`config.mk`:
```
export PLATFORM = asap7
export DESIGN_NAME = pipeline_hazard_scoreboard_flat
export DESIGN_NICKNAME = d
export VERILOG_FILES = /design/src/rtl/pipeline_hazard_scoreboard_if.sv /design/src/rtl/pipeline_hazard_scoreboard.sv /design/src/flat_wrapper.sv
export SDC_FILE = /design/constraint.sdc
export NUM_CORES = 1
export LEC_CHECK = 0
export BUFFER_PORTS_ARGS = -buffer_cell BUFx2_ASAP7_75t_R
export CAP_MARGIN = 10
export CORE_MARGIN = 1
export CORE_UTILIZATION = 50
export CORNER = BC
export CTS_BUF_LIST = BUFx8_ASAP7_75t_R
export CTS_CLUSTER_DIAMETER = 30
export DETAILED_ROUTE_END_ITERATION = 12
export PLACE_DENSITY = 0.73
export REMOVE_ABC_BUFFERS = 1
export SYNTH_ARGS = -nofsm -noshare
export SYNTH_HDL_FRONTEND = slang
export SYNTH_SLANG_ARGS = --single-unit
```
`constraint.sdc`:
```
# times in ps, capacitances in fF
create_clock -name clk -period 610 [get_ports clk]
set_input_delay 30.5 -clock clk [delete_from_list [all_inputs] [get_ports clk]]
set_output_delay 30.5 -clock clk [all_outputs]
set_load 1 [all_outputs]
```
`src/rtl/pipeline_hazard_scoreboard_if.sv`:
```
// -----------------------------------------------------------------------------
// pipeline_hazard_scoreboard_if
//
// Bundles the hazard controller's pipeline-facing signals.
//   master : pipeline side. It drives the stage status and sources, and reads
//            the enables.
//   slave  : hazard controller. It reads the stage status and drives the
//            enables, the flush, the scoreboard view and the stall counter.
//
// Pipeline -> controller:
//   decoded_valid, decoded_rs1, decoded_rs2
//   reg_access_valid, reg_access_flags, reg_access_rs1/rs2/rd, jump_taken
// Controller -> pipeline:
//   fetch_en, decoded_latch_en, reg_access_latch_en, alu_latch_en
//   flush, jmpctrl_en, pending[2^REG_W], stall_cycles[CNT_W]
// -----------------------------------------------------------------------------
interface pipeline_hazard_scoreboard_if #(
  parameter int REG_W  = 5,
  parameter int FLAG_W = 17,
  parameter int CNT_W  = 16
);
  logic                    decoded_valid;
  logic [REG_W-1:0]        decoded_rs1;
  logic [REG_W-1:0]        decoded_rs2;
  logic                    reg_access_valid;
  logic [FLAG_W-1:0]       reg_access_flags;
  logic [REG_W-1:0]        reg_access_rs1;
  logic [REG_W-1:0]        reg_access_rs2;
  logic [REG_W-1:0]        reg_access_rd;
  logic                    jump_taken;

  logic                    fetch_en;
  logic                    decoded_latch_en;
  logic                    reg_access_latch_en;
  logic                    alu_latch_en;
  logic                    flush;
  logic                    jmpctrl_en;
  logic [(1<<REG_W)-1:0]   pending;
  logic [CNT_W-1:0]        stall_cycles;

  modport master (
    output decoded_valid, decoded_rs1, decoded_rs2,
    output reg_access_valid, reg_access_flags,
    output reg_access_rs1, reg_access_rs2, reg_access_rd, jump_taken,
    input  fetch_en, decoded_latch_en, reg_access_latch_en, alu_latch_en,
    input  flush, jmpctrl_en, pending, stall_cycles
  );

  modport slave (
    input  decoded_valid, decoded_rs1, decoded_rs2,
    input  reg_access_valid, reg_access_flags,
    input  reg_access_rs1, reg_access_rs2, reg_access_rd, jump_taken,
    output fetch_en, decoded_latch_en, reg_access_latch_en, alu_latch_en,
    output flush, jmpctrl_en, pending, stall_cycles
  );
endinterface

```
`src/rtl/pipeline_hazard_scoreboard.sv`:
```
// -----------------------------------------------------------------------------
// pipeline_hazard_scoreboard
//
// Hazard and flush controller for the in-order integer pipeline.
// Each register has a countdown. The countdown is loaded when a writer issues
// from reg_access and stays nonzero until the result can be read from the
// register file. A small FSM inserts bubbles after a taken jump, and a
// saturating counter records the cycles in which fetch was stalled.
//
// Ports:
//   clk  : rising-edge clock
//   rst  : synchronous, active-high reset
//   hz   : pipeline_hazard_scoreboard_if.slave. It carries the stage status
//          in, and the enables, flush, pending and stall_cycles out.
// -----------------------------------------------------------------------------
module pipeline_hazard_scoreboard #(
  parameter int REG_W        = 5,
  parameter int FLAG_W       = 17,
  parameter int WR_BIT       = 0,
  parameter int JALR_BIT     = 10,
  parameter int BR_BIT       = 12,
  parameter int WB_LAT       = 3,
  parameter int FLUSH_CYCLES = 2,
  parameter int CNT_W        = 16
) (
  input logic                        clk,
  input logic                        rst,
  pipeline_hazard_scoreboard_if.slave hz
);

  localparam int NREG = 1 << REG_W;
  localparam int SB_W = $clog2(WB_LAT + 1);
  localparam int FC_W = 3;

  typedef enum logic {IDLE, FLUSH} state_t;

  state_t            state_q, state_d;
  logic [FC_W-1:0]   fc_q, fc_d;
  logic [SB_W-1:0]   cnt_q [NREG];
  logic [SB_W-1:0]   cnt_d [NREG];
  logic [CNT_W-1:0]  stall_q, stall_d;

  logic [NREG-1:0]   busy;
  logic              in_flush;
  logic              ra_writes;
  logic              ra_blocked;
  logic              raw_ra;
  logic              dec_blocked;
  logic              issue;

  logic              fetch_en_o;
  logic              decoded_latch_en_o;
  logic              reg_access_latch_en_o;
  logic              alu_latch_en_o;
  logic              flush_o;
  logic              jmpctrl_en_o;
  logic [NREG-1:0]   pending_o;

  // Busy view of the scoreboard. x0 is never busy, so a zero source never
  // produces a hazard.
  always_comb begin
    busy = '0;
    for (int r = 1; r < NREG; r++) begin
      busy[r] = (cnt_q[r] != '0);
    end
  end

  // Hazard detection. raw_ra covers a writer that still sits in reg_access
  // and has not yet reached the scoreboard.
  always_comb begin
    in_flush    = (state_q == FLUSH);
    ra_writes   = hz.reg_access_valid & hz.reg_access_flags[WR_BIT] &
                  (hz.reg_access_rd != '0);
    ra_blocked  = hz.reg_access_valid &
                  (busy[hz.reg_access_rs1] | busy[hz.reg_access_rs2]);
    raw_ra      = ra_writes & ((hz.decoded_rs1 == hz.reg_access_rd) |
                               (hz.decoded_rs2 == hz.reg_access_rd));
    dec_blocked = hz.decoded_valid &
                  (busy[hz.decoded_rs1] | busy[hz.decoded_rs2] | raw_ra);
    issue       = hz.reg_access_valid & ~ra_blocked & ~in_flush;
  end

  // Scoreboard next state. Every live countdown ticks down. A fresh issue to
  // the same register restarts it at the full latency.
  always_comb begin
    for (int r = 0; r < NREG; r++) begin
      cnt_d[r] = (cnt_q[r] == '0) ? '0 : cnt_q[r] - 1'b1;
      if (issue && ra_writes && (hz.reg_access_rd == REG_W'(r))) begin
        cnt_d[r] = SB_W'(WB_LAT);
      end
    end
    cnt_d[0] = '0;
  end

  // Flush FSM next state. fc counts the remaining flush cycles after the
  // current one. A jump seen while already flushing is ignored.
  always_comb begin
    state_d = state_q;
    fc_d    = fc_q;
    unique case (state_q)
      IDLE: begin
        if (hz.jump_taken && hz.reg_access_valid && !ra_blocked) begin
          state_d = FLUSH;
          fc_d    = FC_W'(FLUSH_CYCLES - 1);
        end
      end
      FLUSH: begin
        if (fc_q == '0) begin
          state_d = IDLE;
        end else begin
          fc_d = fc_q - 1'b1;
        end
      end
      default: state_d = IDLE;
    endcase
  end

  // Output decode. Reset forces a known "everything open, flushing" picture.
  // A flush opens every latch so that bubbles replace the wrong-path work.
  always_comb begin
    fetch_en_o            = 1'b1;
    decoded_latch_en_o    = 1'b1;
    reg_access_latch_en_o = 1'b1;
    alu_latch_en_o        = 1'b1;
    flush_o               = 1'b0;
    jmpctrl_en_o          = 1'b0;
    pending_o             = busy;
    if (rst) begin
      flush_o   = 1'b1;
      pending_o = '0;
    end else if (in_flush) begin
      flush_o = 1'b1;
    end else begin
      fetch_en_o            = ~dec_blocked & ~ra_blocked;
      decoded_latch_en_o    = ~dec_blocked & ~ra_blocked;
      reg_access_latch_en_o = ~ra_blocked;
      jmpctrl_en_o          = hz.reg_access_valid & ~ra_blocked &
                              (hz.reg_access_flags[JALR_BIT] |
                               hz.reg_access_flags[BR_BIT]);
    end
  end

  // The stall counter saturates instead of wrapping.
  always_comb begin
    stall_d = stall_q;
    if (!fetch_en_o && (stall_q != '1)) begin
      stall_d = stall_q + 1'b1;
    end
  end

  // FSM state register.
  always_ff @(posedge clk) begin
    if (rst) begin
      state_q <= IDLE;
      fc_q    <= '0;
    end else begin
      state_q <= state_d;
      fc_q    <= fc_d;
    end
  end

  // Scoreboard and stall counter registers.
  always_ff @(posedge clk) begin
    if (rst) begin
      for (int r = 0; r < NREG; r++) begin
        cnt_q[r] <= '0;
      end
      stall_q <= '0;
    end else begin
      for (int r = 0; r < NREG; r++) begin
        cnt_q[r] <= cnt_d[r];
      end
      stall_q <= stall_d;
    end
  end

  assign hz.fetch_en            = fetch_en_o;
  assign hz.decoded_latch_en    = decoded_latch_en_o;
  assign hz.reg_access_latch_en = reg_access_latch_en_o;
  assign hz.alu_latch_en        = alu_latch_en_o;
  assign hz.flush               = flush_o;
  assign hz.jmpctrl_en          = jmpctrl_en_o;
  assign hz.pending             = pending_o;
  assign hz.stall_cycles        = stall_q;

endmodule

```
`src/flat_wrapper.sv`:
```
// flat-port wrapper written by rule: the top's interface ports become plain ports
module pipeline_hazard_scoreboard_flat 
#(
  parameter int REG_W        = 5,
  parameter int FLAG_W       = 17,
  parameter int WR_BIT       = 0,
  parameter int JALR_BIT     = 10,
  parameter int BR_BIT       = 12,
  parameter int WB_LAT       = 3,
  parameter int FLUSH_CYCLES = 2,
  parameter int CNT_W        = 16
)
  (clk, rst, hz_decoded_valid, hz_decoded_rs1, hz_decoded_rs2, hz_reg_access_valid, hz_reg_access_flags, hz_reg_access_rs1, hz_reg_access_rs2, hz_reg_access_rd, hz_jump_taken, hz_fetch_en, hz_decoded_latch_en, hz_reg_access_latch_en, hz_alu_latch_en, hz_flush, hz_jmpctrl_en, hz_pending, hz_stall_cycles);
  pipeline_hazard_scoreboard_if #(.REG_W(REG_W), .FLAG_W(FLAG_W), .CNT_W(CNT_W)) hz_i ();
  input logic clk;
  input logic rst;
  input wire logic [$bits(hz_i.decoded_valid)-1:0] hz_decoded_valid;
  input wire logic [$bits(hz_i.decoded_rs1)-1:0] hz_decoded_rs1;
  input wire logic [$bits(hz_i.decoded_rs2)-1:0] hz_decoded_rs2;
  input wire logic [$bits(hz_i.reg_access_valid)-1:0] hz_reg_access_valid;
  input wire logic [$bits(hz_i.reg_access_flags)-1:0] hz_reg_access_flags;
  input wire logic [$bits(hz_i.reg_access_rs1)-1:0] hz_reg_access_rs1;
  input wire logic [$bits(hz_i.reg_access_rs2)-1:0] hz_reg_access_rs2;
  input wire logic [$bits(hz_i.reg_access_rd)-1:0] hz_reg_access_rd;
  input wire logic [$bits(hz_i.jump_taken)-1:0] hz_jump_taken;
  output wire logic [$bits(hz_i.fetch_en)-1:0] hz_fetch_en;
  output wire logic [$bits(hz_i.decoded_latch_en)-1:0] hz_decoded_latch_en;
  output wire logic [$bits(hz_i.reg_access_latch_en)-1:0] hz_reg_access_latch_en;
  output wire logic [$bits(hz_i.alu_latch_en)-1:0] hz_alu_latch_en;
  output wire logic [$bits(hz_i.flush)-1:0] hz_flush;
  output wire logic [$bits(hz_i.jmpctrl_en)-1:0] hz_jmpctrl_en;
  output wire logic [$bits(hz_i.pending)-1:0] hz_pending;
  output wire logic [$bits(hz_i.stall_cycles)-1:0] hz_stall_cycles;
  assign hz_i.decoded_valid = hz_decoded_valid;
  assign hz_i.decoded_rs1 = hz_decoded_rs1;
  assign hz_i.decoded_rs2 = hz_decoded_rs2;
  assign hz_i.reg_access_valid = hz_reg_access_valid;
  assign hz_i.reg_access_flags = hz_reg_access_flags;
  assign hz_i.reg_access_rs1 = hz_reg_access_rs1;
  assign hz_i.reg_access_rs2 = hz_reg_access_rs2;
  assign hz_i.reg_access_rd = hz_reg_access_rd;
  assign hz_i.jump_taken = hz_jump_taken;
  assign hz_fetch_en = hz_i.fetch_en;
  assign hz_decoded_latch_en = hz_i.decoded_latch_en;
  assign hz_reg_access_latch_en = hz_i.reg_access_latch_en;
  assign hz_alu_latch_en = hz_i.alu_latch_en;
  assign hz_flush = hz_i.flush;
  assign hz_jmpctrl_en = hz_i.jmpctrl_en;
  assign hz_pending = hz_i.pending;
  assign hz_stall_cycles = hz_i.stall_cycles;
  pipeline_hazard_scoreboard #(.REG_W(REG_W), .FLAG_W(FLAG_W), .WR_BIT(WR_BIT), .JALR_BIT(JALR_BIT), .BR_BIT(BR_BIT), .WB_LAT(WB_LAT), .FLUSH_CYCLES(FLUSH_CYCLES), .CNT_W(CNT_W)) u_core (.clk(clk), .rst(rst), .hz(hz_i));
endmodule
```
==> metrics, run 1 <==
H-tree levels=3; Clock Latency Late Sink=42 ps; Worst setup SP type=flop; VDD IR max=2.12 mV; CTS max path bufs=2; Pwr per Cell Area=4820 nW/um^2; row cnt=47; initial drt markers=197; remaining antenna violation count=0; crit path max fanout=12; GRT Overall Usage=10.4%; Final min period=334 ps; Ys Warns=1; largest family of logic cells by synthesized area=simple AND/OR/NAND/NOR gates; Worst Tran Pin Value=167 ps; Max Cap Viol=0; Clock Sinks=82; Top Ports=101; vias in the first global route=6147; Synth cell types=35; final worst-path cycle share=54.8%; CTS Buf Count=9; Worst Path Required=649 ps; first drt pass iteration count=4; Main synth FF type=DFFHQNx1; Seq cells post-synth=82; # nets final=799; Hold WS=8.07 ps; via count=6455; final setup fails=0; gpl congestion=0.671; Slew headroom=48.0%; Async SR Flop Fraction=0%; CTS tree=built; Core Region=164 um^2; cell taking the most area after synthesis=DFFHQNx1; clk root buf=BUFx8; Simple-Gate Fraction of Synth Area=32.5%; Post-CTS Hold Buffers=0; hpwl dp=1440 um; post-synthesis sequential area ratio=28.4%; # DRC=0; Adder-Cell Fraction of Synth Area=0%; leakage power=57.7 nW; Area Overhead vs Synth=8.27%; Arr. time, crit path=373 ps; RSZ-0062 raised after global routing=no; count of final hold-check violations=0; via/cell ratio=7.59; Max Clk Rate=2990 MHz; largest net degree at the start of global routing=45; top cells by area, synth=DFFHQNx1 28%, AOI21x1 11%, AOI211x1 7.1%, AND3x1 6.6%, NAND2x1 5.5%; Hold Path Class=input port to flop; clock skew=2.81 ps; Routed WL=1920 um; most common cell in the netlist=DFFHQNx1; diode count=0; Setup CP Type=flop to flop; setup TNS=0 ps; Clock transition at path regs=13 ps; Die H=15.0 um; mean routed wirelength per cell=2.26 um; CP Capture Type=flop; first-pass GRT wire length=3010 um; Mapped Area=84.3 um^2; Compound-Gate Fraction of Synth Area=27.6%; total die area=225 um^2; post-synthesis cell count=713; status=finished clean; Yosys top cell area share=28.4%; Post-CTS Resized=0; xor/xnor share of the synthesized area=2.09%; Post-CTS Setup Bufs=0; commonest cells in the netlist=82 x DFFHQNx1, 78 x INVx1, 76 x AOI21x1; chip width=15.0 um; Slew Viols, Final=0; syn avg cell area=0.118 um^2; grt ovf=0; Initial Utilization=51.5%; Buffers on Ports=84; share of layout cells above drive strength 1=30.5%
==> layout make-up <==
class / instances / area, um^2
tie: 2 / 0.0875
tap: 94 / 2.74
sequential: 82 / 23.9
inverter: 79 / 3.47
clock inverter: 5 / 0.335
clock buffer: 11 / 1.92
fill: 924 / 72.5
multi-input combinational: 492 / 52.5
timing repair buffer: 86 / 6.31
==> layer usage <==
metal | GRT usage [%] | vias to the layer above | routed length, um
M3 | 20.4 | 454 | 920
M6 | 0 | 0 | 0
M5 | 2.78 | 0 | 55
M2 | 23.9 | 3397 | 710
M7 | 0 | - | 0
M4 | 3.35 | 50 | 233
M1 | - | 2554 | -
==> path summary, 6_finish.rpt <==
kind	to	depth (start not counted)	slack, ps	from
hold reg to reg	u_core.hz.stall_cycles[15]	1	37	u_core.hz.stall_cycles[15]
hold / removal	u_core.cnt_q[3][10]	2	8	rst
setup reg to reg	u_core.hz.stall_cycles[8]	9	276	u_core.hz.stall_cycles[0]
setup / recovery	u_core.hz.stall_cycles[8]	9	276	u_core.hz.stall_cycles[0]
==> sequential cells by signal (all words and copies together) (netlist names) <==
name,count
u_core.cnt_q,62
u_core.hz.stall_cycles,16
u_core.fc_q,3
u_core.in_flush,1
==> power breakdown <==
part           leakage (nW)  switching (W)  total (W)  internal [W]
Sequential             13.5     0.00000149   0.000206      0.000204
Combinational          42.3      0.0000450  0.0000761     0.0000310
Clock                  1.89      0.0000737   0.000158     0.0000846
==> cells by family (layout without fill, tap and decap cells) <==
group	after synthesis	after routing
and+or+nand+nor	297	297
AOI/OAI and AO/OA	184	184
buffers and inverters	137	181
DFF	82	82
xor gates and xnor gates	11	11
other	2	2
==> metrics by stage <==
step	util [%]	setup slack, ps	total power (W)	cells	cell area [um^2]
after floorplan	-	291	0.000259	655	80.0
after global placement	54.3	258	0.000287	835	89.0
after detailed placement	54.3	257	0.000288	835	89.0
after CTS	55.7	279	0.000441	851	91.3
after global routing	55.7	270	0.000451	851	91.3
final	55.7	276	0.000440	851	91.3
==> cells in the final DEF, fill, tap and decap left out, types with 2 or more instances in the layout <==
cell,n
OR2x2,36
DFFHQNx1,82
AND2x2,34
AO33x2,3
OR3x1,26
OR3x2,2
BUFx2,83
OA211x2,20
NAND2x1,53
INVx1,78
OA22x2,4
OR4x1,25
NAND3x1,6
OR5x1,16
OA33x2,2
XOR2x2,10
INVx2,4
AO31x2,2
AND3x1,64
BUFx8,11
OAI22x1,2
AND4x1,6
NOR2x1,28
OA21x2,13
BUFx3,3
AO21x1,20
OAI21x1,6
AOI211x1,34
AOI21x1,76
==> worst max-delay path, stage by stage (launching register included) <==
cell      delay (ps)
DFFHQNx1          48
OR4x1             34
OR2x2             22
OR3x2             30
OR3x2             30
OR5x1             51
OR4x1             38
OA21x2            29
AO21x1            20
OA211x2           25
Power figures use the tool's default switching activity.
==> inputs of run 2 (changes only) <==
- clock period: 610 -> 340 ps (I/O delays scaled with it)
==> metrics, run 2 (synthesis results as in run 1) <==
status=finished clean; placed cells=849 (+1.7%); Worst Path Required=368 ps (-281 ps); Worst Slack Setup Final=13.0 ps (-263 ps); # nets final=813 (+1.8%); via count=6724 (+4.2%); clk root buf=BUFx8; RSZ-0062 raised after global routing=no; Arr. time, crit path=355 ps (-18 ps); VDD IR max=2.95 mV (+39%); Clock Sinks=82 (unchanged); H-tree levels=3 (unchanged); diode count=0 (unchanged); Worst Tran Pin Value=183 ps (+16.9 ps); Top reg by flops=u_core.cnt_q; Routed WL=1950 um (+1.4%); Post-CTS Resized=0 (unchanged); Worst setup SP type=flop; Hold Path Class=input port to flop; Max Clk Rate=3060 MHz (+2.1%); first drt pass iteration count=4 (unchanged); Core Region=164 um^2 (unchanged); routed wl M4=260 um (+12%); Die H=15.0 um (unchanged); hpwl dp=1500 um (+3.7%); Largest register FFs=62 (unchanged); M2 WL=711 um (+0.14%); share of layout cells above drive strength 1=31.8% (+1.3 points); gpl congestion=0.698 (+4.0%); M2 usage=24.2% (+0.31 points); grt ovf=0 (unchanged); Final Power=0.000806 W (+83%); remaining antenna violation count=0 (unchanged); Finished Core Util=56.6% (+0.83 points); Max Cap Viol=0 (unchanged); M3 wire len=931 um (+1.2%); Top Ports=101 (unchanged); Final min period=327 ps (-6.99 ps); CTS max path bufs=2 (unchanged); row cnt=47 (unchanged); Initial Utilization=51.5% (unchanged); M3 Use GR=20.7% (+0.34 points); vias in the first global route=6263 (+1.9%); Setup CP Type=flop to flop; leakage power=59.2 nW (+2.5%); count of final hold-check violations=0 (unchanged); final non-filler cell total=865 (+1.6%); final worst-path cycle share=96.2% (+41 points); total die area=225 um^2 (unchanged); CTS tree=built; crit path max fanout=30 (+18); commonest non-fill, non-tap cells in the layout=83 x BUFx2, 82 x DFFHQNx1, 78 x INVx1; initial drt markers=217 (+10%); CTS Buf Count=9 (unchanged); Buffers on Ports=84 (unchanged); chip width=15.0 um (unchanged); first-pass GRT wire length=3060 um (+1.7%); Area Overhead vs Synth=9.87%; largest net degree at the start of global routing=48 (+6.7%); Slew headroom=42.7% (-5.3 points); setup TNS=0 ps (unchanged); Post-CTS Hold Buffers=0 (unchanged); Pwr per Cell Area=8700 nW/um^2 (+80%); Post-CTS Setup Bufs=0 (unchanged); via/cell ratio=7.77 (+2.5%); commonest non-fill, non-tap cell in the layout=BUFx2; Clock Latency Late Sink=43 ps (about the same); final setup fails=0 (unchanged); mean routed wirelength per cell=2.25 um (-0.24%); # DRC=0 (unchanged); Slew Viols, Final=0 (unchanged); Clock transition at path regs=13 ps (about the same); gr busiest metal=M2; GRT Overall Usage=10.5% (+0.15 points); clock skew=3.32 ps (+0.508 ps); CP Capture Type=flop; GR Util M4=4.16% (+0.80 points); pre-CTS WS=24.1 ps (-233 ps)
## run 2: cell count changes in the layout (fill, tap and decap cells not counted), sizes merged
cell,previous run,this run
BUF,97,112
INV,84,83
## run 2: per-layer routing
metal	vias up	part of all wire (%)
M5	0	2.2
M6	0	0
M3	486	48
M7	-	0
M1	2582	-
M2	3601	37
M4	55	13
## run 2: path summary, 6_finish.rpt
| check | startpoint | to | slack, ps | depth (start not counted) |
|---|---|---|---|---|
| min | hz_jump_taken | u_core.in_flush | 1 | 4 |
| min reg2reg | u_core.hz.stall_cycles[15] | u_core.hz.stall_cycles[15] | 37 | 1 |
| max reg2reg | u_core.cnt_q[3][11] | u_core.cnt_q[0][5] | 13 | 9 |
| max | u_core.cnt_q[3][11] | u_core.cnt_q[0][5] | 13 | 9 |
## run 2: cell type report
| type | instances | area [um^2] |
|---|---|---|
| tie cells | 2 | 0.0875 |
| inverters | 79 | 3.47 |
| flip-flops and latches | 82 | 23.9 |
| repair buffers | 100 | 7.54 |
| clock inverters | 4 | 0.292 |
| clock buffers | 12 | 2.10 |
| well taps | 94 | 2.74 |
| fillers | 850 | 71.2 |
| multi-input cells | 492 | 52.5 |
## run 2: power by group
group,internal (W),switching (W)
logic,0.0000584,0.0000818
clock network,0.000164,0.000132
registers,0.000366,0.00000267
total,0.000589,0.000217
## run 2: stage by stage
stage,hold slack (ps),cell area [um^2]
floorplan,11.7,80.0
global placement,37.1,90.2
detailed placement,37.0,90.2
CTS,1.00,92.6
global route,1.15,92.6
finish,1.24,92.6
## run 2: worst max-delay path, cell delays in order (launching register included)
cell and delay, ps:
DFFHQNx1 60, NAND3x1 11, OA211x2 27, OR3x1 21, AO33x2 30, AO31x2 17, OR4x1 31, OR2x2 39
OR5x1 49, AOI21x1 11
==> inputs of run 3 (changes only) <==
- CORE_UTILIZATION: 50 -> 59
- PLACE_DENSITY: 0.73 -> 0.84
==> metrics, run 3 (synthesis results as in run 1) <==
status=finished clean; Pwr per Cell Area=8390 nW/um^2 (-3.6%); WP buf/inv=0 (unchanged); vias in the first global route=6381 (+1.9%); commonest non-fill, non-tap cells in the layout=84 x BUFx2, 82 x DFFHQNx1, 78 x INVx1; fill cell count=704 (-17%); Area Overhead vs Synth=10.4%; crit path max fanout=30 (unchanged); Worst Tran Pin Value=136 ps (-47.8 ps); Crit-path slowest cell=OR5x1; Initial Utilization=61.1% (+9.6 points); Final min period=321 ps (-5.63 ps); final worst-path cycle share=94.5% (-1.7 points); Setup CP Type=flop to flop; CTS Buf Count=9 (unchanged); VDD IR max=4.05 mV (+37%); # DRC=0 (unchanged); Post-CTS Setup Bufs=0 (unchanged); via/cell ratio=7.72 (-0.63%); first drt pass iteration count=4 (unchanged); Slew Viols, Final=0 (unchanged); Worst Path Required=369 ps (about the same); Clock transition at path regs=13 ps (about the same); M3 wire len=963 um (+3.4%); via count=6705 (-0.28%); total die area=195 um^2 (-13%); diode count=0 (unchanged); Hold WS=0.584 ps (-0.655 ps); share of layout cells above drive strength 1=32.7% (+0.96 points); Slew headroom=57.6% (+15 points); CTS tree=built; GRT Overall Usage=12.2% (+1.7 points); Clock Sinks=82 (unchanged); Worst Slack Setup Final=18.6 ps (+5.63 ps); Post-CTS Resized=0 (unchanged); largest net degree at the start of global routing=43 (-10%); hpwl dp=1470 um (-1.9%); Core Region=138 um^2 (-16%); count of final hold-check violations=0 (unchanged); Buffers on Ports=84 (unchanged); chip width=14.0 um (-6.9%); CTS max path bufs=2 (unchanged); H-tree levels=3 (unchanged); Max Cap Viol=0 (unchanged); Worst setup SP type=flop; RSZ-0062 raised after global routing=no; initial drt markers=179 (-18%); Critical Path Max Stage Delay=48 ps (-12 ps); routed wl M4=255 um (-1.9%); gpl congestion=0.676 (-3.1%); # nets final=824 (+1.4%); leakage power=60.8 nW (+2.6%); remaining antenna violation count=0 (unchanged); Routed WL=1930 um (-0.87%); Largest register FFs=62 (unchanged); grt ovf=0 (unchanged); Top Ports=101 (unchanged); pre-CTS WS=22.2 ps (-1.94 ps); final setup fails=0 (unchanged); Arr. time, crit path=350 ps (-5 ps); M2 WL=635 um (-11%); Clock Latency Late Sink=43 ps (about the same); first-pass GRT wire length=3040 um (-0.72%); placed cell area=90.9 um^2 (+0.71%); clock skew=3.11 ps (-0.203 ps); commonest non-fill, non-tap cell in the layout=BUFx2; mean routed wirelength per cell=2.22 um (-1.2%); Max Clk Rate=3110 MHz (+1.8%); CP Capture Type=flop; cells along the critical path=NAND2x1, OA211x2, OR3x1, AO33x2, AO31x2, OR4x1, OR2x2, OR5x1, AOI21x1; Top reg by flops=u_core.cnt_q; Final Power=0.000781 W (-3.1%); row cnt=43 (-8.5%); setup TNS=0 ps (unchanged); Die H=14.0 um (-6.9%); Hold Path Class=input port to flop; CP top delay family=simple AND/OR/NAND/NOR gates; clk root buf=BUFx8; Final Instance Area=93.1 um^2 (+0.47%)
## run 3: cell types whose count changed in the layout (fill, tap and decap cells not counted)
cell,previous run,this run
INVx3,2,3
BUFx8,12,9
BUFx2,83,84
INVx4,1,0
INVx2,2,3
BUFx3,17,27
INVx5,0,2
## run 3: final timing paths
check | from | end | slack, ps | cells past startpoint
max | u_core.cnt_q[2][12] | u_core.cnt_q[0][7] | 19 | 9
min | hz_jump_taken | u_core.in_flush | 0.6 | 4
max reg2reg | u_core.cnt_q[2][12] | u_core.cnt_q[0][7] | 19 | 9
min reg2reg | u_core.hz.stall_cycles[15] | u_core.hz.stall_cycles[15] | 38 | 1
## run 3: layout make-up
class / instances / area [um^2] / area share, %
Clock inverter: 7 / 0.539 / 0.580
Clock buffer: 9 / 1.57 / 1.69
Tap cell: 86 / 2.51 / 2.69
Tie cell: 2 / 0.0875 / 0.0940
Sequential cell: 82 / 23.9 / 25.7
Multi-Input combinational cell: 492 / 52.5 / 56.4
Inverter: 79 / 3.47 / 3.73
Timing Repair Buffer: 111 / 8.49 / 9.12
## run 3: timing repair
| action | 4_1_cts | 5_1_grt |
|---|---|---|
| hold buffers | 1 | 0 |
| hold endpoints to repair | 2 | 0 |
| endpoints found under the setup margin | 0 | 0 |
## run 3: through the flow
| step | cells | utilization, % |
|---|---|---|
| floorplan | 655 | - |
| global placement | 851 | 65.9 |
| detailed placement | 851 | 65.9 |
| CTS | 868 | 67.5 |
| global route | 868 | 67.5 |
| finish | 868 | 67.5 |
## run 3: metal layers
| metal | part of all wire [%] | track usage [%] | vias up |
|---|---|---|---|
| M7 | 0 | 0 | - |
| M6 | 0.052 | 0 | 0 |
| M1 | - | - | 2604 |
| M4 | 13 | 4.06 | 83 |
| M5 | 3.8 | 4.03 | 2 |
| M2 | 33 | 26.0 | 3502 |
| M3 | 50 | 25.1 | 514 |
## run 3: where the power goes
part | switching, W | internal [W] | leakage [nW] | total, W
registers | 0.00000245 | 0.000366 | 13.5 | 0.000369
clock network | 0.000142 | 0.000131 | 1.74 | 0.000272
logic | 0.0000819 | 0.0000577 | 45.5 | 0.000140
## run 3: worst min-delay path, cell delays in order
cell    delay, ps
BUFx2          10
INVx1           5
OA22x2         15
NOR2x1          7
